## src/rtl/codec_intf.sv

```systemverilog
// I2S codec interface: clock generation, 32-bit frame serializer and deserializer.
// Optional CODEC_LOOPBACK_EN feeds the receive shifter from the internal SDin bit.
module codec_intf (
  input  logic               clk,
  input  logic               rst_n,
  input  logic signed [15:0] lft_out,
  input  logic signed [15:0] rht_out,
  input  logic               SDout,
  output logic               MCLK,
  output logic               SCLK,
  output logic               LRCLK,
  output logic               SDin,
  output logic               RSTn,
  output logic signed [15:0] lft_in,
  output logic signed [15:0] rht_in,
  output logic               valid
);

  logic [9:0]  cnt_q;
  logic [31:0] rx_sr_q;
  logic [31:0] shadow_q;
  logic [15:0] lft_in_q;
  logic [15:0] rht_in_q;
  logic        sdin_q;
  logic        rstn_q;
  logic        armed_q;
  logic        valid_q;

  logic        rx_bit;
  logic [31:0] rx_word_d;
  logic        sample_en;
  logic        load_en;
  logic        shift_en;

  assign sample_en = (cnt_q[4:0] == 5'h0F);
  assign load_en   = (cnt_q == 10'h01F);
  assign shift_en  = (cnt_q[4:0] == 5'h1F);

`ifdef CODEC_LOOPBACK_EN
  logic unused_sdout;
  assign unused_sdout = SDout;
  assign rx_bit       = sdin_q;
`else
  assign rx_bit = SDout;
`endif

  assign rx_word_d = {rx_sr_q[30:0], rx_bit};

  always_ff @(posedge clk or negedge rst_n) begin
    if (!rst_n) begin
      cnt_q    <= '0;
      rx_sr_q  <= '0;
      shadow_q <= '0;
      lft_in_q <= '0;
      rht_in_q <= '0;
      sdin_q   <= 1'b0;
      rstn_q   <= 1'b0;
      armed_q  <= 1'b0;
      valid_q  <= 1'b0;
    end else begin
      cnt_q   <= cnt_q + 10'd1;
      valid_q <= 1'b0;
      // Codec reset lifts in the cycle where the counter first reads 0x3FF.
      if (cnt_q == 10'h3FE) begin
        rstn_q <= 1'b1;
      end
      if (sample_en) begin
        rx_sr_q <= rx_word_d;
        // Arm once a frame starts with the codec out of reset, so the first
        // delivered pair is a complete frame.
        if (cnt_q[9:5] == 5'd1 && rstn_q) begin
          armed_q <= 1'b1;
        end
        if (cnt_q[9:5] == 5'd0 && armed_q) begin
          lft_in_q <= rx_word_d[31:16];
          rht_in_q <= rx_word_d[15:0];
          valid_q  <= 1'b1;
        end
      end
      if (load_en) begin
        shadow_q <= {lft_out, rht_out};
        sdin_q   <= lft_out[15];
      end else if (shift_en) begin
        sdin_q   <= shadow_q[30];
        shadow_q <= {shadow_q[30:0], 1'b0};
      end
    end
  end

  assign MCLK   = cnt_q[1];
  assign SCLK   = cnt_q[4];
  assign LRCLK  = cnt_q[9];
  assign SDin   = sdin_q;
  assign RSTn   = rstn_q;
  assign lft_in = lft_in_q;
  assign rht_in = rht_in_q;
  assign valid  = valid_q;

endmodule
```

## config.mk

```make
export PLATFORM = asap7
export DESIGN_NAME = codec_intf
export DESIGN_NICKNAME = d
export VERILOG_FILES = /design/src/rtl/codec_intf.sv
export SDC_FILE = /design/constraint.sdc
export NUM_CORES = 1
export LEC_CHECK = 0
export BUFFER_PORTS_ARGS = -buffer_cell BUFx2_ASAP7_75t_R
export CAP_MARGIN = 20
export CORE_ASPECT_RATIO = 0.6
export CORE_MARGIN = 1
export CORE_UTILIZATION = 55
export CORNER = TC
export CTS_CLUSTER_DIAMETER = 40
export DETAILED_ROUTE_END_ITERATION = 10
export PLACE_DENSITY_LB_ADDON = 0.05
export SLEW_MARGIN = 20
export SYNTH_ARGS = -nofsm -noshare
export SYNTH_HDL_FRONTEND = slang
export SYNTH_SLANG_ARGS = --single-unit
export TNS_END_PERCENT = 50
```

## constraint.sdc

```tcl
# times in ps, capacitances in fF
create_clock -name clk -period 800 [get_ports clk]
set_input_delay 120 -clock clk [delete_from_list [all_inputs] [get_ports clk]]
set_output_delay 120 -clock clk [all_outputs]
set_load 5 [all_outputs]
```

==> results of run 1 <==
-- power groups by stage --
stage / Clock (mW) / Combinational [mW] / Sequential (mW)
final: 0.0804 / 0.0171 / 0.103
after global routing: 0.0855 / 0.0183 / 0.104
after CTS: 0.0813 / 0.0160 / 0.103
after detailed placement: 0 / 0.0160 / 0.107
after global placement: 0 / 0.0159 / 0.107
after floorplan: 0 / 0.00883 / 0.106
-- cells by family (layout without fill, tap and decap cells) --
kind of cell	count (synthesis)	after routing	synth area share, %
other	1	108	0.0596
AND/OR/NAND/NOR	116	116	14.2
flip-flops	108	108	55.8
buffers and inverters	73	134	6.58
XOR/XNOR	7	7	1.53
AO/OA/AOI/OAI	130	130	21.8
-- layout make-up --
class | count | area [sq um]
Fill cell | 676 | 43.7
Sequential cell | 108 | 40.9
Multi-Input combinational cell | 253 | 27.6
Timing Repair Buffer | 78 | 6.25
Tie cell | 108 | 4.72
Tap cell | 64 | 1.87
Inverter | 41 | 1.79
Clock buffer | 12 | 1.24
Clock inverter | 3 | 0.277
-- routing by layer --
metal | track usage (%) | vias to the layer above
M1 | - | 1665
M6 | 0 | 0
M3 | 14.0 | 252
M7 | 0 | -
M2 | 21.0 | 2543
M4 | 3.05 | 52
M5 | 2.55 | 2
-- cells in the final DEF, fill, tap and decap left out, types with 9 or more instances in the layout --
| cell type | n |
|---|---|
| BUFx2 | 73 |
| OR2x2 | 33 |
| AND3x1 | 33 |
| BUFx4 | 9 |
| DFFASRHQNx1 | 108 |
| AOI22x1 | 31 |
| INVx1 | 41 |
| AOI21x1 | 93 |
| TIEHIx1 | 108 |
| AND2x2 | 33 |
-- flip-flops by register name, summed over array words and instances, names as in the netlist --
signal and cells:
armed_q 1, RSTn 1, cnt_q 10, lft_in 16
SDin 1, valid 1, rx_sr_q 31, rht_in 16
shadow_q 31
-- per-stage QoR --
step | area (sq um) | instances | power [mW] | setup slack, ps | hold slack, ps
6_report | 84.7 | 667 | 0.201 | 386 | 54.8
4_1_cts | 84.0 | 665 | 0.201 | 392 | 55.2
3_5_place_dp | 82.5 | 650 | 0.123 | 399 | 56.5
2_1_floorplan | 78.0 | 542 | 0.115 | 526 | 54.4
3_3_place_gp | 82.5 | 650 | 0.123 | 404 | 56.2
5_1_grt | 84.7 | 667 | 0.207 | 371 | 57.0
-- worst max-delay path, delay by kind of cell, from the launching register on --
family | cells | cell delay (ps)
simple gates | 2 | 138
compound gates | 2 | 51
flops | 1 | 84
buf+inv | 1 | 94
-- final timing paths --
path                        startpoint           end  slack, ps
setup / recovery              cnt_q[0]  shadow_q[27]        386
hold / removal             shadow_q[9]   shadow_q[9]         55
setup reg to reg              cnt_q[0]  shadow_q[27]        386
hold reg to reg            shadow_q[9]   shadow_q[9]         55
max in group asynchronous        rst_n  shadow_q[16]        612
min in group asynchronous        rst_n   rx_sr_q[24]         57
==> summary.md, run 1 <==
| Metric | Value |
|---|---|
| Drt total wl | `~1200 um` |
| Area Overhead vs Synth | `15.4%` |
| Hold path depth | `1` |
| Drt drc | `0` |
| Crit path launch type | `flip-flop` |
| Synth top cells by count | `DFFASRHQNx1 (108), AOI21x1 (93), INVx1 (41)` |
| Tcrit/Tclk final | `about half` |
| Slowest stage delay, CP | `100 ps` |
| RSZ-0062 raised after global routing | `false` |
| Worst Hold Class | `reg -> reg` |
| Gr ovfl total | `0` |
| Largest net degree at the start of global routing | `just under 80` |
| Worst skew pair latency | `66 ps` |
| CTS Buf Count | `9` |
| Clk slew on worst S/H paths | `about 30 ps` |
| Slowest-stage cell, CP | `OR2x2` |
| Routed Antenna Nets | `0` |
| Top FF cell, synth | `DFFASRHQNx1` |
| Asr flop ratio synth | `100%` |
| Global-route wire length before repair | `approximately 2000 um` |
| Most numerous cell in the Yosys netlist | `DFFASRHQNx1` |
| NetSw | `about 0.064 mW` |
| Fin Setup TNS | `0 ps` |
| Gr usage total | `about 8%` |
| Yosys top cell area share | `55.8%` |
| Cell count after synthesis | `~440` |
| # hold bufs at CTS | `0` |
| Antenna cells | `0` |
| Core Region | `around 130 sq um` |
| Finished Core Util | `66.0%` |
| Peak Freq | `roughly 2400 MHz` |
| Avg Synthesized Cell Area | `about 0.17 sq um` |
| Vias in the first global route | `4138` |
| R2R cell count | `5` |
| Die Ht | `10.9 um` |
| MaxCap Viol Count | `0` |
| DR WL M4 | `124 um` |
| DR pass1 iterations | `4` |
| CTS root buf | `BUFx4` |
| P per Cell Area | `about 2400 mW/mm^2` |
| Gate power share | `8.5%` |
| Die width | `approximately 17 um` |
| Critical path, cell by cell | `OR4x1, OR2x2, BUFx3, AOI21x1, AOI22x1` |
| Max Root-Sink Buffers | `2` |
| Worst Path Arrival | `between 400 and 500 ps` |
| Synth Register Bits | `108` |
| Worst Path Required | `between 800 and 900 ps` |
| Pleak | `a little over 60 nW` |
| Initial drt markers | `100` |
| Top post-synthesis cells by area | `DFFASRHQNx1 (56%), AOI21x1 (15%), AOI22x1 (6.2%)` |
| Initial Utilization | `57.2%` |
| GP Congestion | `approximately 0.53` |
| Port bufs | `between 70 and 80` |
| CTS tree | `done` |
| Sw Ratio | `31.6%` |
| DR WL/cell | `1.79 um` |
| Synth unique cells | `24` |
| HPWL after DPL | `802 um` |
| Clock Power Share | `40.0%` |
| CTS Sinks | `~110` |
| Routed vias | `between 4000 and 5000` |
| Sequential cell area fraction in the yosys report | `55.8%` |
| Fraction of layout cells with a size suffix above 1 | `around 28%` |
| Worst VDD drop | `just over 0.001 V` |
| Synth warn | `1` |
| Mapped Area | `~73 sq um` |
| Final hold violation count | `0` |
| H-tree depth | `3` |
| Path type of the worst setup path | `reg -> reg` |
| Slew Viols, Final | `0` |
| Crit path time final | `roughly 410 ps` |
| Post-CTS Setup Bufs | `0` |
| IO Pins | `73` |
| Relative slew margins | `between 30% and 40%` |
| # rows | `32` |
| Slew @ Worst Pin | `approximately 200 ps` |
| Largest fanout on the critical path | `35` |
| DR vias/cell | `6.77` |
| Setup-failing EPs final | `0` |
| CP endpoint kind | `flip-flop` |
| Run status | `finished, final reports clean` |
| Int Power | `around 0.14 mW` |
| Nets | `between 600 and 700` |
| # resized after CTS | `0` |
| Routed wl M3 | `~520 um` |
| Die area | `185 sq um` |
| Setup Skew | `~5.0 ps` |
| DRT M2 WL | `498 um` |
| Synth area leader | `DFFASRHQNx1` |
| Sequential Power Share | `roughly half` |
No activity file was read; power rests on OpenSTA's default activity.
==> inputs of run 2 (changes only) <==
CORE_UTILIZATION = 53   (was 55)
clock period = 340 ps   (was 800 ps; I/O delays follow)
==> run 2 against run 1 <==
  * Routed wire length fell by 1.8%
  * Combinational power grew 130%
  * Power up 150%
  * Utilization down 2.4 points
  * Fmax increased by 42%
  * Setup slack lost 340 ps
  * Critical path type unchanged
  * Clock skew decreased by 0.64 ps
  * Sequential power rose by 140%
==> summary.md, run 2 (same netlist as run 1, synthesis figures left out) <==
| Metric | Value |
|---|---|
| DR vias/cell | `6.61` |
| DRT M2 WL | `493 um` |
| Core Region | `about 130 sq um` |
| P per Cell Area | `between 5000 and 6000 mW/mm^2` |
| Die Ht | `around 11 um` |
| # resized after CTS | `0` |
| Gr ovfl total | `0` |
| Hold path startpoint | `rht_out[0]` |
| Critical Path Start | `cnt_q[0]` |
| Run status | `finished, final reports clean` |
| # rows | `33` |
| DR WL M4 | `around 95 um` |
| Port bufs | `72` |
| Initial Utilization | `a little over half` |
| Sequential Power Share | `between 40% and 50%` |
| CTS tree | `done` |
| Top flop regs | `rx_sr_q x31, shadow_q x31` |
| Worst Path Required | `about 400 ps` |
| CTS Sinks | `between 100 and 150` |
| Pleak | `63.3 nW` |
| Die area | `roughly 190 sq um` |
| Most frequent cells in the layout | `DFFASRHQNx1 (108), TIEHIx1 (108), AOI21x1 (93), BUFx2 (74), INVx1 (41)` |
| Area Overhead vs Synth | `16.8%` |
| Worst skew pair latency | `between 60 and 70 ps` |
| Clk slew on worst S/H paths | `slightly below 30 ps` |
| Crit path time final | `slightly below 300 ps` |
| CTS root buf | `BUFx4` |
| DR pass1 iterations | `3` |
| Fraction of layout cells with a size suffix above 1 | `between 20 and 30%` |
| Largest fanout on the critical path | `35` |
| NetSw | `~0.15 mW` |
| GP Congestion | `between 0.5 and 0.6` |
| Sw Ratio | `30.5%` |
| Reg-to-reg setup timing slack | `~48 ps` |
| Largest net degree at the start of global routing | `between 60 and 70` |
| CP endpoint kind | `flip-flop` |
| Antenna cells | `0` |
| Reg-to-reg endpoint | `shadow_q[23]` |
| Crit path launch type | `flip-flop` |
| Fin Setup TNS | `0 ps` |
| CTS Buf Count | `9` |
| RSZ-0062 raised after global routing | `false` |
| Worst Hold Class | `in -> reg` |
| Reg-to-reg startpoint | `cnt_q[0]` |
| Hold path depth | `3` |
| Final hold violation count | `0` |
| Die width | `17.2 um` |
| Gr usage total | `7.97%` |
| IO Pins | `73` |
| Drt total wl | `around 1200 um` |
| Clock Power Share | `43.5%` |
| Nets | `641` |
| Relative slew margins | `53.6%` |
| Post-route cell area | `between 80 and 90 sq um` |
| Path type of the worst setup path | `reg -> reg` |
| Placed cell area | `between 80 and 90 sq um` |
| Gate power share | `under 10%` |
| HPWL after DPL | `818 um` |
| Initial drt markers | `roughly 140` |
| Setup-failing EPs final | `0` |
| Placed cells | `about 660` |
| MaxCap Viol Count | `0` |
| Tcrit/Tclk final | `about 86%` |
| Slew @ Worst Pin | `approximately 150 ps` |
| Slew Viols, Final | `0` |
| Worst Path Arrival | `around 350 ps` |
| Routed vias | `4473` |
| Routed wl M3 | `roughly 540 um` |
| Routed Antenna Nets | `0` |
| R2R cell count | `5` |
| Worst Hold Endpoint | `shadow_q[0]` |
| # hold bufs at CTS | `1` |
| Layout Cells excl Fill | `approximately 680` |
| H-tree depth | `3` |
| Max Used Layer | `M5` |
| Vias in the first global route | `4273` |
| Setup Skew | `approximately 4.4 ps` |
| Int Power | `0.346 mW` |
| Global-route wire length before repair | `about 2000 um` |
| Drt drc | `0` |
| Worst VDD drop | `between 0.003 and 0.004 V` |
| Max Root-Sink Buffers | `2` |
| Peak Freq | `~3400 MHz` |
| DR WL/cell | `approximately 1.7 um` |
| Post-CTS Setup Bufs | `0` |
-- run 2: cell types whose count changed in the layout (fill, tap and decap cells not counted) --
| cell | before | now |
|---|---|---|
| BUFx6f | 0 | 5 |
| BUFx10 | 0 | 3 |
| BUFx16f | 2 | 0 |
| BUFx3 | 5 | 7 |
| BUFx2 | 73 | 74 |
| BUFx8 | 1 | 0 |
| CKINVDCx5p33 | 0 | 1 |
| INVx5 | 1 | 0 |
-- run 2: how the worst max path moves through the flow --
stage | endpoint | slack (ps) | depth (start not counted)
6_report | shadow_q[23] | 48 | 5
5_1_grt | cnt_q[6] | 43 | 5
4_1_cts | rht_in[0] | 52 | 5
3_5_place_dp | rx_sr_q[10] | 58 | 4
3_3_place_gp | rht_in[0] | 61 | 5
2_1_floorplan | cnt_q[5] | 66 | 6
-- run 2: critical path, cell delays in order, from the launching register on --
cell and delay (ps):
DFFASRHQNx1 87, OR4x1 58, OR2x2 36, BUFx6f 37
AOI21x1 30, AOI22x1 17
-- run 2: layout make-up --
| class | count | area (sq um) |
|---|---|---|
| Sequential cell | 108 | 40.9 |
| Clock inverter | 3 | 0.496 |
| Inverter | 41 | 1.79 |
| Tap cell | 66 | 1.92 |
| Fill cell | 748 | 49.0 |
| Tie cell | 108 | 4.72 |
| Clock buffer | 13 | 1.60 |
| Multi-Input combinational cell | 253 | 27.6 |
| Timing Repair Buffer | 85 | 6.66 |
-- run 2: power groups by stage --
| stage | clock, mW | combinational (mW) | sequential [mW] |
|---|---|---|---|
| floorplan | 0 | 0.0207 | 0.251 |
| global placement | 0 | 0.0376 | 0.251 |
| detailed placement | 0 | 0.0379 | 0.251 |
| CTS | 0.219 | 0.0381 | 0.243 |
| global route | 0.229 | 0.0415 | 0.243 |
| finish | 0.217 | 0.0385 | 0.243 |
-- run 2: stage by stage --
stage / hold slack, ps / util, % / total power [mW] / setup slack, ps
final: 3.04 / 63.6 / 0.498 / 48.3
after global routing: 0.553 / 63.6 / 0.514 / 42.9
after global placement: 56.0 / 61.9 / 0.289 / 61.4
after floorplan: 29.8 / - / 0.271 / 66.1
after detailed placement: 56.6 / 61.9 / 0.289 / 58.2
after CTS: 1.48 / 63.6 / 0.501 / 52.1
-- run 2: routing by layer --
layer  vias up  GRT usage (%)
M1        1680              -
M2        2519           20.1
M4          53           2.45
M5           0           2.32
M3         221           14.6
M6           0              0
M7           -              0
==> inputs of run 3 (changes only) <==
CORE_MARGIN = not set   (was 1)
GPL_TIMING_DRIVEN = 0   (was not set)
==> run 3 against run 2 <==
  * Die area did not move
  * Global-route usage up 0.28 points
  * Sequential cell count unchanged
  * Register-to-register slack lost 9.7 ps
  * Clock-buffer cell count shrank 3
  * Clock skew rose by 1.2 ps
  * First-iteration DRC count down 33%
  * Routed wire length increased by 6.3%
  * Utilization is 1.9 points higher
  * Non-clock buffer count up 31
  * Critical path type unchanged
  * Highest routed layer unchanged
==> summary.md, run 3 (same netlist as run 1, synthesis figures left out) <==
| Metric | Value |
|---|---|
| Run status | `finished, final reports clean` |
| Initial drt markers | `between 90 and 100` |
| CTS Sinks | `108` |
| IO Pins | `73` |
| Crit path time final | `between 300 and 400 ps` |
| Largest fanout on the critical path | `10` |
| Gr usage total | `under 10%` |
| Crit path launch type | `flip-flop` |
| R2R cell count | `6` |
| NetSw | `0.156 mW` |
| Setup Skew | `5.60 ps` |
| Worst Hold Class | `in -> reg` |
| # resized after CTS | `0` |
| Min Hold Slack | `~2.2 ps` |
| H-tree depth | `3` |
| Reg-to-reg endpoint | `cnt_q[5]` |
| Fraction of layout cells with a size suffix above 1 | `about a third` |
| GP Congestion | `~0.56` |
| Placed cells | `between 600 and 700` |
| Most used cell, CP | `BUFx12f` |
| Top flop regs | `rx_sr_q x31, shadow_q x31` |
| DRT M2 WL | `535 um` |
| Critical Path Stages | `6` |
| Vias in the first global route | `approximately 4300` |
| Routed wl M3 | `about 560 um` |
| Antenna cells | `0` |
| MaxCap Viol Count | `0` |
| Bufs and invs on worst path | `3` |
| Clk slew on worst S/H paths | `33 ps` |
| Tcrit/Tclk final | `between 80% and 90%` |
| CTS Buf Count | `9` |
| Fin Setup TNS | `0 ps` |
| Setup-failing EPs final | `0` |
| Routed vias | `4661` |
| Core Region | `approximately 130 sq um` |
| Slowest stage delay, CP | `88 ps` |
| HPWL after DPL | `between 900 and 1000 um` |
| Reg-to-reg setup timing slack | `39 ps` |
| CP endpoint | `cnt_q[5]` |
| Die width | `17.2 um` |
| CTS tree | `done` |
| DR pass1 iterations | `4` |
| # rows | `33` |
| Drt drc | `0` |
| Final hold violation count | `0` |
| # hold bufs at CTS | `2` |
| Routed Antenna Nets | `0` |
| Die area | `around 190 sq um` |
| P per Cell Area | `around 5400 mW/mm^2` |
| Worst Path Arrival | `~350 ps` |
| Slew Viols, Final | `0` |
| Int Power | `around 0.32 mW` |
| Pre-CTS WS | `51.8 ps` |
| CP endpoint kind | `flip-flop` |
| Path type of the worst setup path | `reg -> reg` |
| Post-CTS Setup Bufs | `0` |
| Critical Path Start | `cnt_q[0]` |
| Sw Ratio | `approximately a third` |
| Relative slew margins | `between 70% and 80%` |
| Die Ht | `around 11 um` |
| Sequential Power Share | `about 52%` |
| DR WL/cell | `about 1.8 um` |
| Slew @ Worst Pin | `a little under 70 ps` |
| Nets | `~670` |
| Slowest-stage cell, CP | `DFFASRHQNx1` |
| Port bufs | `around 70` |
| CTS root buf | `BUFx4` |
| RSZ-0062 raised after global routing | `false` |
| Layout Cells excl Fill | `roughly 710` |
| Worst skew pair latency | `68 ps` |
| Clock Power Share | `around 40%` |
| DR vias/cell | `around 6.6` |
| Max Root-Sink Buffers | `2` |
| DR WL M4 | `roughly 96 um` |
| Reg-to-reg startpoint | `cnt_q[0]` |
| Worst Path Required | `~400 ps` |
| Drt total wl | `1250 um` |
| Area Overhead vs Synth | `20.4%` |
| Total power | `approximately 0.47 mW` |
| Fin worst setup slack | `just under 40 ps` |
| Register area | `slightly above 40 sq um` |
| Largest net degree at the start of global routing | `50` |
| Worst VDD drop | `about 0.0024 V` |
| Critical path, cell by cell | `OR4x1, OR2x2, BUFx3, BUFx12f, BUFx12f, XOR2x2` |
| FILL cells | `720` |
| Global-route wire length before repair | `2060 um` |
| Peak Freq | `3320 MHz` |
| Top Family by Delay on Critical Path | `simple AND/OR/NAND/NOR gates` |
| Pleak | `just under 70 nW` |
| Gr ovfl total | `0` |
| Gate power share | `roughly 9.0%` |
| Most frequent cells in the layout | `DFFASRHQNx1 (108), TIEHIx1 (108), BUFx2 (102), AOI21x1 (93), INVx1 (41)` |
| Area of the multi-input gates | `roughly 28 sq um` |
| Initial Utilization | `a little over half` |
[run 3: tightest hold or removal path, cell delays in order]
cell and delay [ps]:
BUFx2 16, AOI21x1 11, AOI22x1 11
[run 3: metal layers]
metal	share of wire (%)	vias to the layer above	track usage, %
M3	45	248	14.7
M4	7.7	55	2.73
M5	3.9	0	2.43
M1	-	1741	-
M6	0	0	0
M7	0	-	0
M2	43	2617	21.0
[run 3: cell type report]
class                           count  share of cell area, %
Tap cell                           66                   2.18
Buffer                             32                   3.43
Clock buffer                       10                   1.12
Timing Repair Buffer               84                   7.79
Clock inverter                      5                  0.528
Multi-Input combinational cell    253                   31.2
Sequential cell                   108                   46.4
Inverter                           41                   2.03
Tie cell                          108                   5.35
[run 3: how the worst min path moves through the flow]
stage	from	endpoint	slack (ps)	depth (start not counted)
floorplan	rst_n	RSTn	30	0
global placement	shadow_q[11]	shadow_q[11]	56	1
detailed placement	shadow_q[23]	shadow_q[23]	56	1
CTS	rst_n	lft_in[9]	0.8	2
global route	lft_out[10]	shadow_q[26]	0.2	3
finish	rht_out[3]	shadow_q[3]	2	3
[run 3: power groups by stage]
stage / logic [mW] / clock network [mW] / registers [mW]
floorplan: 0.0207 / 0 / 0.251
global placement: 0.0367 / 0 / 0.251
detailed placement: 0.0405 / 0 / 0.251
CTS: 0.0409 / 0.190 / 0.243
global route: 0.0457 / 0.199 / 0.243
finish: 0.0425 / 0.187 / 0.243
[run 3: stage by stage]
step,area [sq um],util [%]
3_5_place_dp,86.1,63.9
5_1_grt,88.3,65.6
3_3_place_gp,85.2,63.3
2_1_floorplan,78.0,-
4_1_cts,87.7,65.1
6_report,88.3,65.6
